==> config.mk <==
export PLATFORM = asap7
export DESIGN_NAME = instruction_loader
export DESIGN_NICKNAME = d
export VERILOG_FILES = /design/src/rtl/rv_sim_pkg.sv /design/src/rtl/instruction_loader.sv
export SDC_FILE = /design/constraint.sdc
export NUM_CORES = 1
export LEC_CHECK = 0
export BUFFER_PORTS_ARGS = -buffer_cell BUFx4_ASAP7_75t_R
export CORE_MARGIN = 1
export CORE_UTILIZATION = 35
export CORNER = BC
export DETAILED_ROUTE_END_ITERATION = 8
export SLEW_MARGIN = 20
export SYNTH_ARGS = -nofsm -noshare
export SYNTH_HDL_FRONTEND = slang
export SYNTH_SLANG_ARGS = --single-unit
==> constraint.sdc <==
# times in ps, capacitances in fF
create_clock -name clk_i -period 300 [get_ports clk_i]
set_input_delay 45 -clock clk_i [delete_from_list [all_inputs] [get_ports clk_i]]
set_output_delay 45 -clock clk_i [all_outputs]
set_load 2 [all_outputs]
==> src/rtl/rv_sim_pkg.sv <==
// Shared simulator definitions: byte/instruction sizing, loader states and
// the MSB-first byte selector used by the instruction loader.
package rv_sim_pkg;

  localparam int unsigned BYTE_SIZE   = 8;
  localparam logic [31:0] NOP         = 32'b0;
  localparam int unsigned INSTR_BYTES = 4;

  typedef enum logic [2:0] {
    IDLE   = 3'd0,
    ACCEPT = 3'd1,
    WRITE  = 3'd2,
    DONE   = 3'd3,
    ERROR  = 3'd4
  } loader_state_e;

  // Byte idx of a word in fetch order: idx 0 is bits 31:24.
  function automatic logic [BYTE_SIZE-1:0] instr_byte(input logic [31:0] word,
                                                      input logic [1:0]  idx);
    case (idx)
      2'd0:    return word[31:24];
      2'd1:    return word[23:16];
      2'd2:    return word[15:8];
      2'd3:    return word[7:0];
      default: return word[7:0];
    endcase
  endfunction

endpackage

==> src/rtl/instruction_loader.sv <==
// Streams 32-bit instruction words into byte-wide instruction memory,
// MSB first at ascending addresses, with overflow detection and completion.
module instruction_loader
  import rv_sim_pkg::*;
#(
  parameter int unsigned PC_SIZE    = 32,
  parameter int unsigned INSTR_SIZE = 32,
  parameter int unsigned MAX_LINES  = 4096
) (
  input  logic                  clk_i,
  input  logic                  rst_ni,
  input  logic                  start_i,
  input  logic                  valid_i,
  input  logic [INSTR_SIZE-1:0] data_i,
  input  logic                  last_i,
  output logic                  ready_o,
  output logic                  mem_we_o,
  output logic [PC_SIZE-1:0]    mem_addr_o,
  output logic [BYTE_SIZE-1:0]  mem_wdata_o,
  output logic [PC_SIZE-1:0]    count_o,
  output logic                  done_o,
  output logic                  err_o
);

  // Highest base address at which a whole word still fits.
  localparam logic [PC_SIZE-1:0] LAST_BASE = PC_SIZE'(MAX_LINES - INSTR_BYTES);
  localparam logic [PC_SIZE-1:0] ONE       = PC_SIZE'(1);

  loader_state_e         state_q, state_d;
  logic [PC_SIZE-1:0]    addr_q, addr_d;
  logic [PC_SIZE-1:0]    count_q, count_d;
  logic [1:0]            idx_q, idx_d;
  logic [INSTR_SIZE-1:0] word_q, word_d;
  logic                  last_q, last_d;
  logic                  room_s;

  assign room_s  = (addr_q <= LAST_BASE);
  assign count_o = count_q;

  always_ff @(posedge clk_i) begin
    if (!rst_ni) begin
      state_q <= IDLE;
      addr_q  <= '0;
      count_q <= '0;
      idx_q   <= 2'd0;
      word_q  <= '0;
      last_q  <= 1'b0;
    end else begin
      state_q <= state_d;
      addr_q  <= addr_d;
      count_q <= count_d;
      idx_q   <= idx_d;
      word_q  <= word_d;
      last_q  <= last_d;
    end
  end

  always_comb begin
    state_d     = state_q;
    addr_d      = addr_q;
    count_d     = count_q;
    idx_d       = idx_q;
    word_d      = word_q;
    last_d      = last_q;
    ready_o     = 1'b0;
    mem_we_o    = 1'b0;
    mem_addr_o  = '0;
    mem_wdata_o = '0;
    done_o      = 1'b0;
    err_o       = 1'b0;

    case (state_q)
      IDLE, DONE, ERROR: begin
        done_o = (state_q == DONE);
        err_o  = (state_q == ERROR);
        if (start_i) begin
          state_d = ACCEPT;
          addr_d  = '0;
          count_d = '0;
          idx_d   = 2'd0;
        end else begin
          state_d = state_q;
        end
      end
      ACCEPT: begin
        ready_o = room_s;
        if (valid_i && room_s) begin
          word_d  = data_i;
          last_d  = last_i;
          idx_d   = 2'd0;
          state_d = WRITE;
        end else if (valid_i) begin
          // Word left unconsumed; the source sees ready_o low.
          state_d = ERROR;
        end else begin
          state_d = ACCEPT;
        end
      end
      WRITE: begin
        mem_we_o    = 1'b1;
        mem_addr_o  = addr_q;
        mem_wdata_o = instr_byte(word_q, idx_q);
        addr_d      = addr_q + ONE;
        count_d     = count_q + ONE;
        idx_d       = idx_q + 2'd1;
        if (idx_q == 2'd3) begin
          state_d = last_q ? DONE : ACCEPT;
        end else begin
          state_d = WRITE;
        end
      end
      default: begin
        state_d = IDLE;
      end
    endcase
  end

endmodule

Word level (Yosys, flattened, before mapping)

Index checks and enable logic that the tools add are counted.

Register bits: 102
Input bits: 37
Output and inout port bits: 76
Logic and storage cells: 47

Add/subtract/negate cells: 3
Order comparisons: 1
Equal/unequal tests: 9
Mux-type cells: 19
Reductions and logical operators: 9

Operators by type and width:

| cell                                                              | number |
|---|---|
| case mux 32 bit (2 select lines)                                  | 2 |
| adder 32 x 1 -> 32 bit (second input constant)                    | 2 |
| 2-to-1 mux 32 bit                                                 | 2 |
| less-or-equal comparator 32 x 12 -> 1 bit (second input constant) | 1 |
| case mux 8 bit (4 select lines)                                   | 1 |
| 2-to-1 mux 3 bit                                                  | 3 |
| case mux 3 bit (3 select lines)                                   | 1 |
| 2-to-1 mux 2 bit                                                  | 4 |
| 2-to-1 mux 8 bit                                                  | 1 |
| == test 3 x 2 -> 1 bit (second input constant)                    | 2 |
| case mux 2 bit (3 select lines)                                   | 1 |
| == test 2 bit (second input constant)                             | 2 |
| 2-to-1 mux 1 bit                                                  | 4 |
| inequality test 2 bit (second input constant)                     | 2 |
| AND reduction 2 bit                                               | 2 |
| == test 3 x 1 -> 1 bit (second input constant)                    | 1 |
| == test 3 bit (second input constant)                             | 1 |
| logical NOT 3 bit                                                 | 1 |
| AND reduction 3 bit                                               | 1 |
| nonzero test 3 bit                                                | 1 |
| OR reduction 3 bit                                                | 1 |
| adder 2 x 1 -> 2 bit (second input constant)                      | 1 |
| == test 2 x 1 -> 1 bit (second input constant)                    | 1 |
| logical NOT 2 bit                                                 | 1 |
| 2 further kinds                                                   | 2 |

Logic depth before layout (Yosys ltp)

Gate-level depths: netlist of the first run.

Depth in word-level cells: 4
Mapped depth: 9
Mapped depth without buffers: 6

Worst setup path before layout of the first run

Ideal clock, no wire load.

Path kind: reg-to-output
Start point: reg state_q[0]
End point: out mem_wdata_o[0]
Arrival: 200.5 ps
Required time: 255.0 ps
Slack: 54.5 ps
Stages on the path, launching flop included: 8
Path buffers: 3
Cell sequence: DFFHQNx1 -> NAND2x1 -> OR2x2 -> BUFx2 -> INVx2 -> BUFx2 -> BUFx2 -> OA21x2

Cells in the longest elaborated chain, start to end: 2

RTL lines:

| element                | line                     | text |
|---|---|---|
| start, declared        | instruction_loader.sv:29 | `loader_state_e state_q, state_d;` |
| start signal, assigned | instruction_loader.sv:49 | `state_q <= state_d;` |
| == test 3 x 2 -> 1 bit | instruction_loader.sv:72 | `case (state_q)` |
| 2-to-1 mux 8 bit       | instruction_loader.sv:72 |  |
| end, declared          | instruction_loader.sv:19 | `output logic [BYTE_SIZE-1:0] mem_wdata_o,` |

Every way passes these cells.

Worst setup path in the final report of the first run

Start point: reg addr_q[4]
End point: out ready_o

Cells in the longest elaborated chain, start to end: 2

RTL lines:

| element                                   | line                     | text |
|---|---|---|
| start, declared                           | instruction_loader.sv:30 | `logic [PC_SIZE-1:0] addr_q, addr_d;` |
| start signal, assigned                    | instruction_loader.sv:50 | `addr_q <= addr_d;` |
| less-or-equal comparator 32 x 12 -> 1 bit | instruction_loader.sv:37 | `assign room_s = (addr_q <= LAST_BASE);` |
| 2-to-1 mux 1 bit                          | instruction_loader.sv:72 |  |
| end, declared                             | instruction_loader.sv:16 | `output logic ready_o,` |

Every way passes these cells.

==> results of run 1 <==
[worst register-to-register path, stage by stage (launching register included)]
cell and delay, ps:
DFFHQNx1 54, OR5x2 49, OR4x1 38, NAND3x1 13
BUFx3 33, AO221x1 37, AO32x1 18
[cells in the final DEF, fill, tap and decap left out, drive strengths merged, types with 31 or more instances in the layout]
cell type,n
OR4,42
DFFHQN,102
AND2,39
AND3,37
OAI21,31
OA21,42
INV,91
OA211,64
OR3,46
BUF,134
[flip-flops by register name, summed over array words and instances, names as in the netlist]
register	cells
state_q	3
last_q	1
addr_q	32
count_o	32
idx_q	2
word_q	32
[worst max-delay path by stage]
stage,endpoint
finish,ready_o
detailed placement,count_o[31]
CTS,mem_addr_o[24]
floorplan,mem_wdata_o[0]
global placement,count_o[31]
global route,mem_addr_o[24]
[kinds of logic after synthesis]
logic type	count (synthesis)	share of synthesized area, %
compound gates	183	23.87
xor+xnor	1	0.1854
buf+inv	140	9.203
flops	102	34.38
simple gates	294	32.36
[routing by layer]
layer / vias up / share of wire (%) / GRT usage, %
M7: - / 0 / 0
M4: 61 / 8.4 / 2.596
M5: 0 / 2.4 / 2.022
M6: 0 / 0 / 0
M1: 2729 / - / -
M2: 3741 / 44 / 20.38
M3: 356 / 46 / 14.76
[stage by stage]
step	hold WS [ps]	util [%]	power, mW
after floorplan	42.86	-	0.6674
after global placement	45.14	40.80	0.6984
after detailed placement	44.88	40.80	0.6983
after CTS	13.55	41.83	1.028
after global routing	9.563	41.84	1.050
final	14.54	41.84	1.024
[cell type report]
class	count	area (sq um)	share of cell area (%)
Multi-Input combinational cell	478	48.80	48.40
Sequential cell	102	29.76	29.51
Timing Repair Buffer	124	12.66	12.55
Inverter	87	3.820	3.788
Tap cell	114	3.324	3.297
Clock buffer	10	1.356	1.345
Clock inverter	6	1.123	1.113
[power groups by stage]
stage               Combinational (mW)  Clock [mW]  Sequential (mW)
floorplan                        0.110           0            0.558
global placement                 0.139           0            0.560
detailed placement               0.139           0            0.560
CTS                              0.139       0.351            0.539
global route                     0.145       0.365            0.540
finish                           0.138       0.347            0.539
[timing repair]
item	in CTS	in global routing
gates resized for setup	0	1
setup endpoints to repair	0	20
setup buffers	0	0
==> results.py, run 1 <==
metrics = {
    "critical_path": {
        "cpMaxStageDelayCell": "DFFHQNx1",
        "reg2reg_from": "addr_q[4]",
        "setup.worst_path.class": "flop to output pin",
        "cp.arrival_ps": 247,
        "cpPeakStageDelay_ps": 54,
        "cp_top_family": "simple AND/OR/NAND/NOR gates",
        "worstReg2RegEnd": "idx_q[1]",
        "critPathCaptureType": "output pin",
        "r2r_slack_ps": 50,
        "crit_buf_inv": 1,
        "path_cells": "OR5x2 > OR4x1 > AND3x1 > AND2x2 > BUFx4",
        "crit_cells": 5,
        "start_kind": "flop",
        "critPathRequiredTime_ps": 255,
        "startpoint": "addr_q[4]",
        "reg2reg_depth": 6,
        "path_max_fanout": 7,
    },
    "placement": {
        "place_area_sq_um": 98.34,
        "gp_congestion": 0.5543,
        "dp_worst_setup_slack_ps": 56.77,
        "hpwlAfterDp_mm": 1.541,
        "io_buffers": 112,
        "dp_cells": 905,
    },
    "finish": {
        "syn_to_final_growth_pct": 16.57,
        "fill_cells": 1280,
        "antennaDiodeCount": 0,
        "instances_no_fill": 921,
        "fin_area_sq_um": 100.8,
        "nNetsFinal": 839,
        "drive_above_1_share_pct": 40.15,
    },
    "logic_synthesis": {
        "synth_cell_types": 37,
        "yosys_warnings": 1,
        "netlist_top_cells_count": "DFFHQNx1, INVx1, OA211x2",
        "synth_area_sq_um": 86.50,
        "ys.flop_type": "DFFHQNx1",
        "avgSynthCellArea_sq_um": 0.1201,
        "synth_top_cell_by_area": "DFFHQNx1",
        "ys_seq_area_share_pct": 34.38,
        "synth_area_leaders": "DFFHQNx1, OA211x2, OA21x2, OR4x1, OR3x1",
        "syn_nets": 757,
        "ys_async_sr_fraction_pct": 0,
        "synth.most_common_cell": "DFFHQNx1",
        "netlist_instances": 720,
        "synth_top_area_share_pct": 34.38,
        "ys_seq_elements": 102,
    },
    "power_and_ir_drop": {
        "p_int_mw": 0.7336,
        "power.leakage_nw": 66.61,
        "pwr-share-clk_pct": 33.9,
        "max-vdd-ir-drop_mv": 2.675,
        "power.density_mw_per_mm2": 10150,
        "power_frac_seq_pct": 52.6,
        "netSwitchingPower_mw": 0.2902,
        "sw_frac_of_total_pct": 28.35,
        "combPwrFrac_pct": 13.5,
    },
    "worst_hold_path": {
        "holdPathEnd": "word_q[22]",
        "min_path_type": "primary input to flop",
        "hp-start": "data_i[22]",
        "min_path_cells": 2,
    },
    "timing": {
        "finalCritPeriodShare_pct": 97.47,
        "worst_slew_pin_slew_ps": 113.1,
        "fmax_mhz": 3420,
        "grt_setup_unrepaired": "no",
        "period_minus_slack_ps": 292.4,
        "setup_tns_ps": 0,
        "setup_violations": 0,
        "hold_viol": 0,
        "fin_skew_ps": 5.330,
        "worst_slack_ps": 7.600,
        "slew_viol_final": 0,
        "slew_headroom_pct": 64.67,
    },
    "clocking": {
        "htreeDepth": 3,
        "cts_sinks": 102,
        "cts.clk_slew.worst_paths_ps": 29,
        "clk_latency_ps": 53,
        "cts-root-buf": "BUFx4",
        "ctsLongestPathBuffers": 2,
        "hold_buffers": 0,
        "cts_made_buffers": 9,
        "cts_tree": "done",
    },
    "route": {
        "drc_errors": 0,
        "wl_m4_um": 179,
        "drt-initial-drc-count": 157,
        "wl_m3_um": 976,
        "via_count": 6887,
        "ant_nets": 0,
        "vias_per_cell": 7.478,
        "firstDrtPassIters": 4,
        "wl_mm": 2.141,
        "wl_per_cell_um": 2.325,
        "wl_m2_um": 932,
    },
    "global_routing": {
        "grt_pass1_vias": 6280,
        "overflow": 0,
        "grt_max_degree": 70,
        "grt.total_usage_pct": 8.111,
        "grt_pass1_wl_mm": 3.309,
    },
    "floorplan": {
        "initial_utilization_pct": 35.89,
        "dieWidth_um": 17.72,
        "die_y_um": 17.72,
        "rows": 57,
        "dieArea_sq_um": 314.0,
        "coreArea_sq_um": 241.0,
        "io_pins": 113,
    },
    "status": {
        "status": "finished clean",
    },
    "run": {
        "max-cap-violations": 0,
    },
}
No activity file was read; power rests on OpenSTA's default activity.
==> run 2: changes to the inputs <==
ABC_AREA = 1   (was not set)
GPL_TIMING_DRIVEN = 0   (was not set)
==> run 2 against run 1 <==
Routed wire length increased by 18%; power rose by 13%; area after synthesis is 19% higher; register-to-register slack gained 18 ps; final cell count is 22% higher; count of clock-buffer cells in the layout is the same; sequential power rose by 3%; critical path type unchanged; critical endpoint is now mem_wdata_o[5].
==> results.py, run 2 <==
metrics = {
    "status": {
        "status": "finished clean",
    },
    "global_routing": {
        "grt_util_m3_pct": 17.32,
        "grt_util_m4_pct": 1.511,
        "m2_usage_pct": 20.23,
        "grt.total_usage_pct": 8.482,
        "busiest_layer": "M2",
        "grt_max_degree": 19,
        "grt_pass1_vias": 7192,
        "grt_pass1_wl_mm": 3.860,
        "overflow": 0,
    },
    "placement": {
        "hpwlAfterDp_mm": 1.958,
        "dp_cells": 1106,
        "io_buffers": 111,
        "gp_congestion": 0.5673,
        "place_area_sq_um": 118.1,
    },
    "logic_synthesis": {
        "netlist_top_cells_count": "NOR2x1, DFFHQNx1, NAND2x1",
        "ys_seq_elements": 102,
        "synth_top_cell_by_area": "DFFHQNx1",
        "ys.flop_type": "DFFHQNx1",
        "synth_area_leaders": "DFFHQNx1, NOR2x1, NAND2x1, OAI21x1, AND2x2",
        "synth.most_common_cell": "NOR2x1",
        "ys_async_sr_fraction_pct": 0,
        "synth_area_sq_um": 103.1,
        "yosys_warnings": 1,
        "ys_seq_area_share_pct": 28.85,
        "synth_cell_types": 38,
        "avgSynthCellArea_sq_um": 0.1187,
        "netlist_instances": 869,
        "syn_nets": 906,
        "synth_top_area_share_pct": 28.85,
    },
    "finish": {
        "instances_no_fill": 1121,
        "fin_area_sq_um": 120.7,
        "postLayoutCoreUtil_pct": 41.44,
        "final_common_cell": "NOR2x1",
        "nNetsFinal": 1028,
        "drive_above_1_share_pct": 30.55,
        "layout_common_cells": "NOR2x1, BUFx4, DFFHQNx1",
        "syn_to_final_growth_pct": 17.01,
        "antennaDiodeCount": 0,
    },
    "power_and_ir_drop": {
        "pwr-share-clk_pct": 29.2,
        "p_int_mw": 0.7851,
        "power_frac_seq_pct": 47.9,
        "sw_frac_of_total_pct": 32.30,
        "max-vdd-ir-drop_mv": 2.822,
        "combPwrFrac_pct": 22.8,
        "netSwitchingPower_mw": 0.3747,
        "power.density_mw_per_mm2": 9614,
        "power.leakage_nw": 77.51,
    },
    "critical_path": {
        "startpoint": "state_q[2]",
        "path_max_fanout": 16,
        "r2r_slack_ps": 68,
        "start_kind": "flop",
        "reg2reg_from": "state_q[0]",
        "cpMaxStageDelayCell": "DFFHQNx2",
        "cpPeakStageDelay_ps": 46,
        "cp.arrival_ps": 246,
        "critPathRequiredTime_ps": 255,
        "setup.worst_path.class": "flop to output pin",
        "critPathCaptureType": "output pin",
        "path_cells": "BUFx3 > NAND2x2 > NOR2x2 > BUFx2 > OA21x2 > BUFx4",
    },
    "timing": {
        "fmax_mhz": 3436,
        "finalCritPeriodShare_pct": 97.01,
        "hold_viol": 0,
        "slew_viol_final": 0,
        "grt_setup_unrepaired": "no",
        "period_minus_slack_ps": 291.0,
        "fin_skew_ps": 5.350,
        "worst_slew_pin_slew_ps": 77.05,
        "whs_ps": 7.839,
        "setup_violations": 0,
        "slew_headroom_pct": 75.92,
        "setup_tns_ps": 0,
    },
    "floorplan": {
        "dieWidth_um": 19.16,
        "coreArea_sq_um": 291.2,
        "dieArea_sq_um": 367.2,
        "die_y_um": 19.16,
        "io_pins": 113,
        "rows": 63,
        "initial_utilization_pct": 35.41,
    },
    "route": {
        "drc_errors": 0,
        "drt-initial-drc-count": 98,
        "firstDrtPassIters": 4,
        "via_count": 7599,
        "vias_per_cell": 6.779,
        "ant_nets": 0,
        "wl_mm": 2.526,
        "wl_per_cell_um": 2.253,
    },
    "clocking": {
        "cts-root-buf": "BUFx4",
        "clk_latency_ps": 53,
        "htreeDepth": 3,
        "hold_buffers": 0,
        "cts_sinks": 102,
        "cts.clk_slew.worst_paths_ps": 28,
        "cts_tree": "done",
        "cts_made_buffers": 9,
        "ctsLongestPathBuffers": 2,
    },
    "worst_hold_path": {
        "min_path_type": "primary input to flop",
        "hp-start": "data_i[16]",
    },
    "run": {
        "max-cap-violations": 0,
    },
}
run 2: cell count changes after synthesis, sizes merged, moves of 16 or more:
cell | before | now
NOR2 | 30 | 178
NAND2 | 26 | 106
OA211 | 64 | 3
OR3 | 46 | 3
AOI21 | 7 | 40
OR4 | 42 | 10
OR2 | 27 | 5
OR5 | 21 | 0
OA21 | 42 | 22
OAI21 | 31 | 51
AND2 | 39 | 58
NAND3 | 1 | 17
run 2: power by group through the flow:
stage | sequential (mW) | combinational [mW] | clock [mW]
after global routing | 0.557 | 0.277 | 0.356
after global placement | 0.577 | 0.265 | 0
final | 0.556 | 0.265 | 0.339
after detailed placement | 0.576 | 0.266 | 0
after floorplan | 0.575 | 0.209 | 0
after CTS | 0.556 | 0.266 | 0.345
run 2: cells by family (layout without fill, tap and decap cells):
kind of cell | Yosys count | in the layout | share of synthesized area (%)
buf+inv | 147 | 273 | 9.149
compound gates | 179 | 179 | 20.33
flops | 102 | 102 | 28.85
xor+xnor | 1 | 1 | 0.1555
simple gates | 440 | 440 | 41.52
run 2: what timing repair did:
| item | 4_1_cts | 5_1_grt |
|---|---|---|
| setup buffers | 1 | 1 |
| endpoints found under the setup margin | 27 | 10 |
| cloned | 0 | 0 |
| resized for setup | 5 | 1 |
run 2: path summary, 6_finish.rpt:
kind | to | cells after the start
hold / removal | word_q[16] | 3
setup reg to reg | addr_q[30] | 8
setup / recovery | mem_wdata_o[5] | 6
hold reg to reg | count_o[8] | 1
run 2: layout make-up:
| class | instances | area, sq um |
|---|---|---|
| inverter | 99 | 4.447 |
| tap | 126 | 3.674 |
| buffer | 46 | 4.899 |
| clock buffer | 10 | 1.356 |
| multi-input combinational | 620 | 63.99 |
| clock inverter | 5 | 1.006 |
| fill | 1573 | 170.5 |
| timing repair buffer | 113 | 11.50 |
| sequential | 102 | 29.77 |
run 2: metrics by stage:
stage	total power, mW	worst slack (ps)
after floorplan	0.7844	76.05
after global placement	0.8418	32.64
after detailed placement	0.8423	32.20
after CTS	1.168	0.4607
after global routing	1.190	0.9419
final	1.160	8.977
run 2: layer usage:
metal	routed length [um]	part of all wire, %
M2	1094	43
M3	1214	48
M4	146	5.8
M5	71	2.8
M6	0	0
M7	0	0
run 2: critical path: cells and delay by family (launching register included):
family          cells  cell delay, ps
compound gates      1              20
buf+inv             3              75
flops               1              46
simple gates        2              44
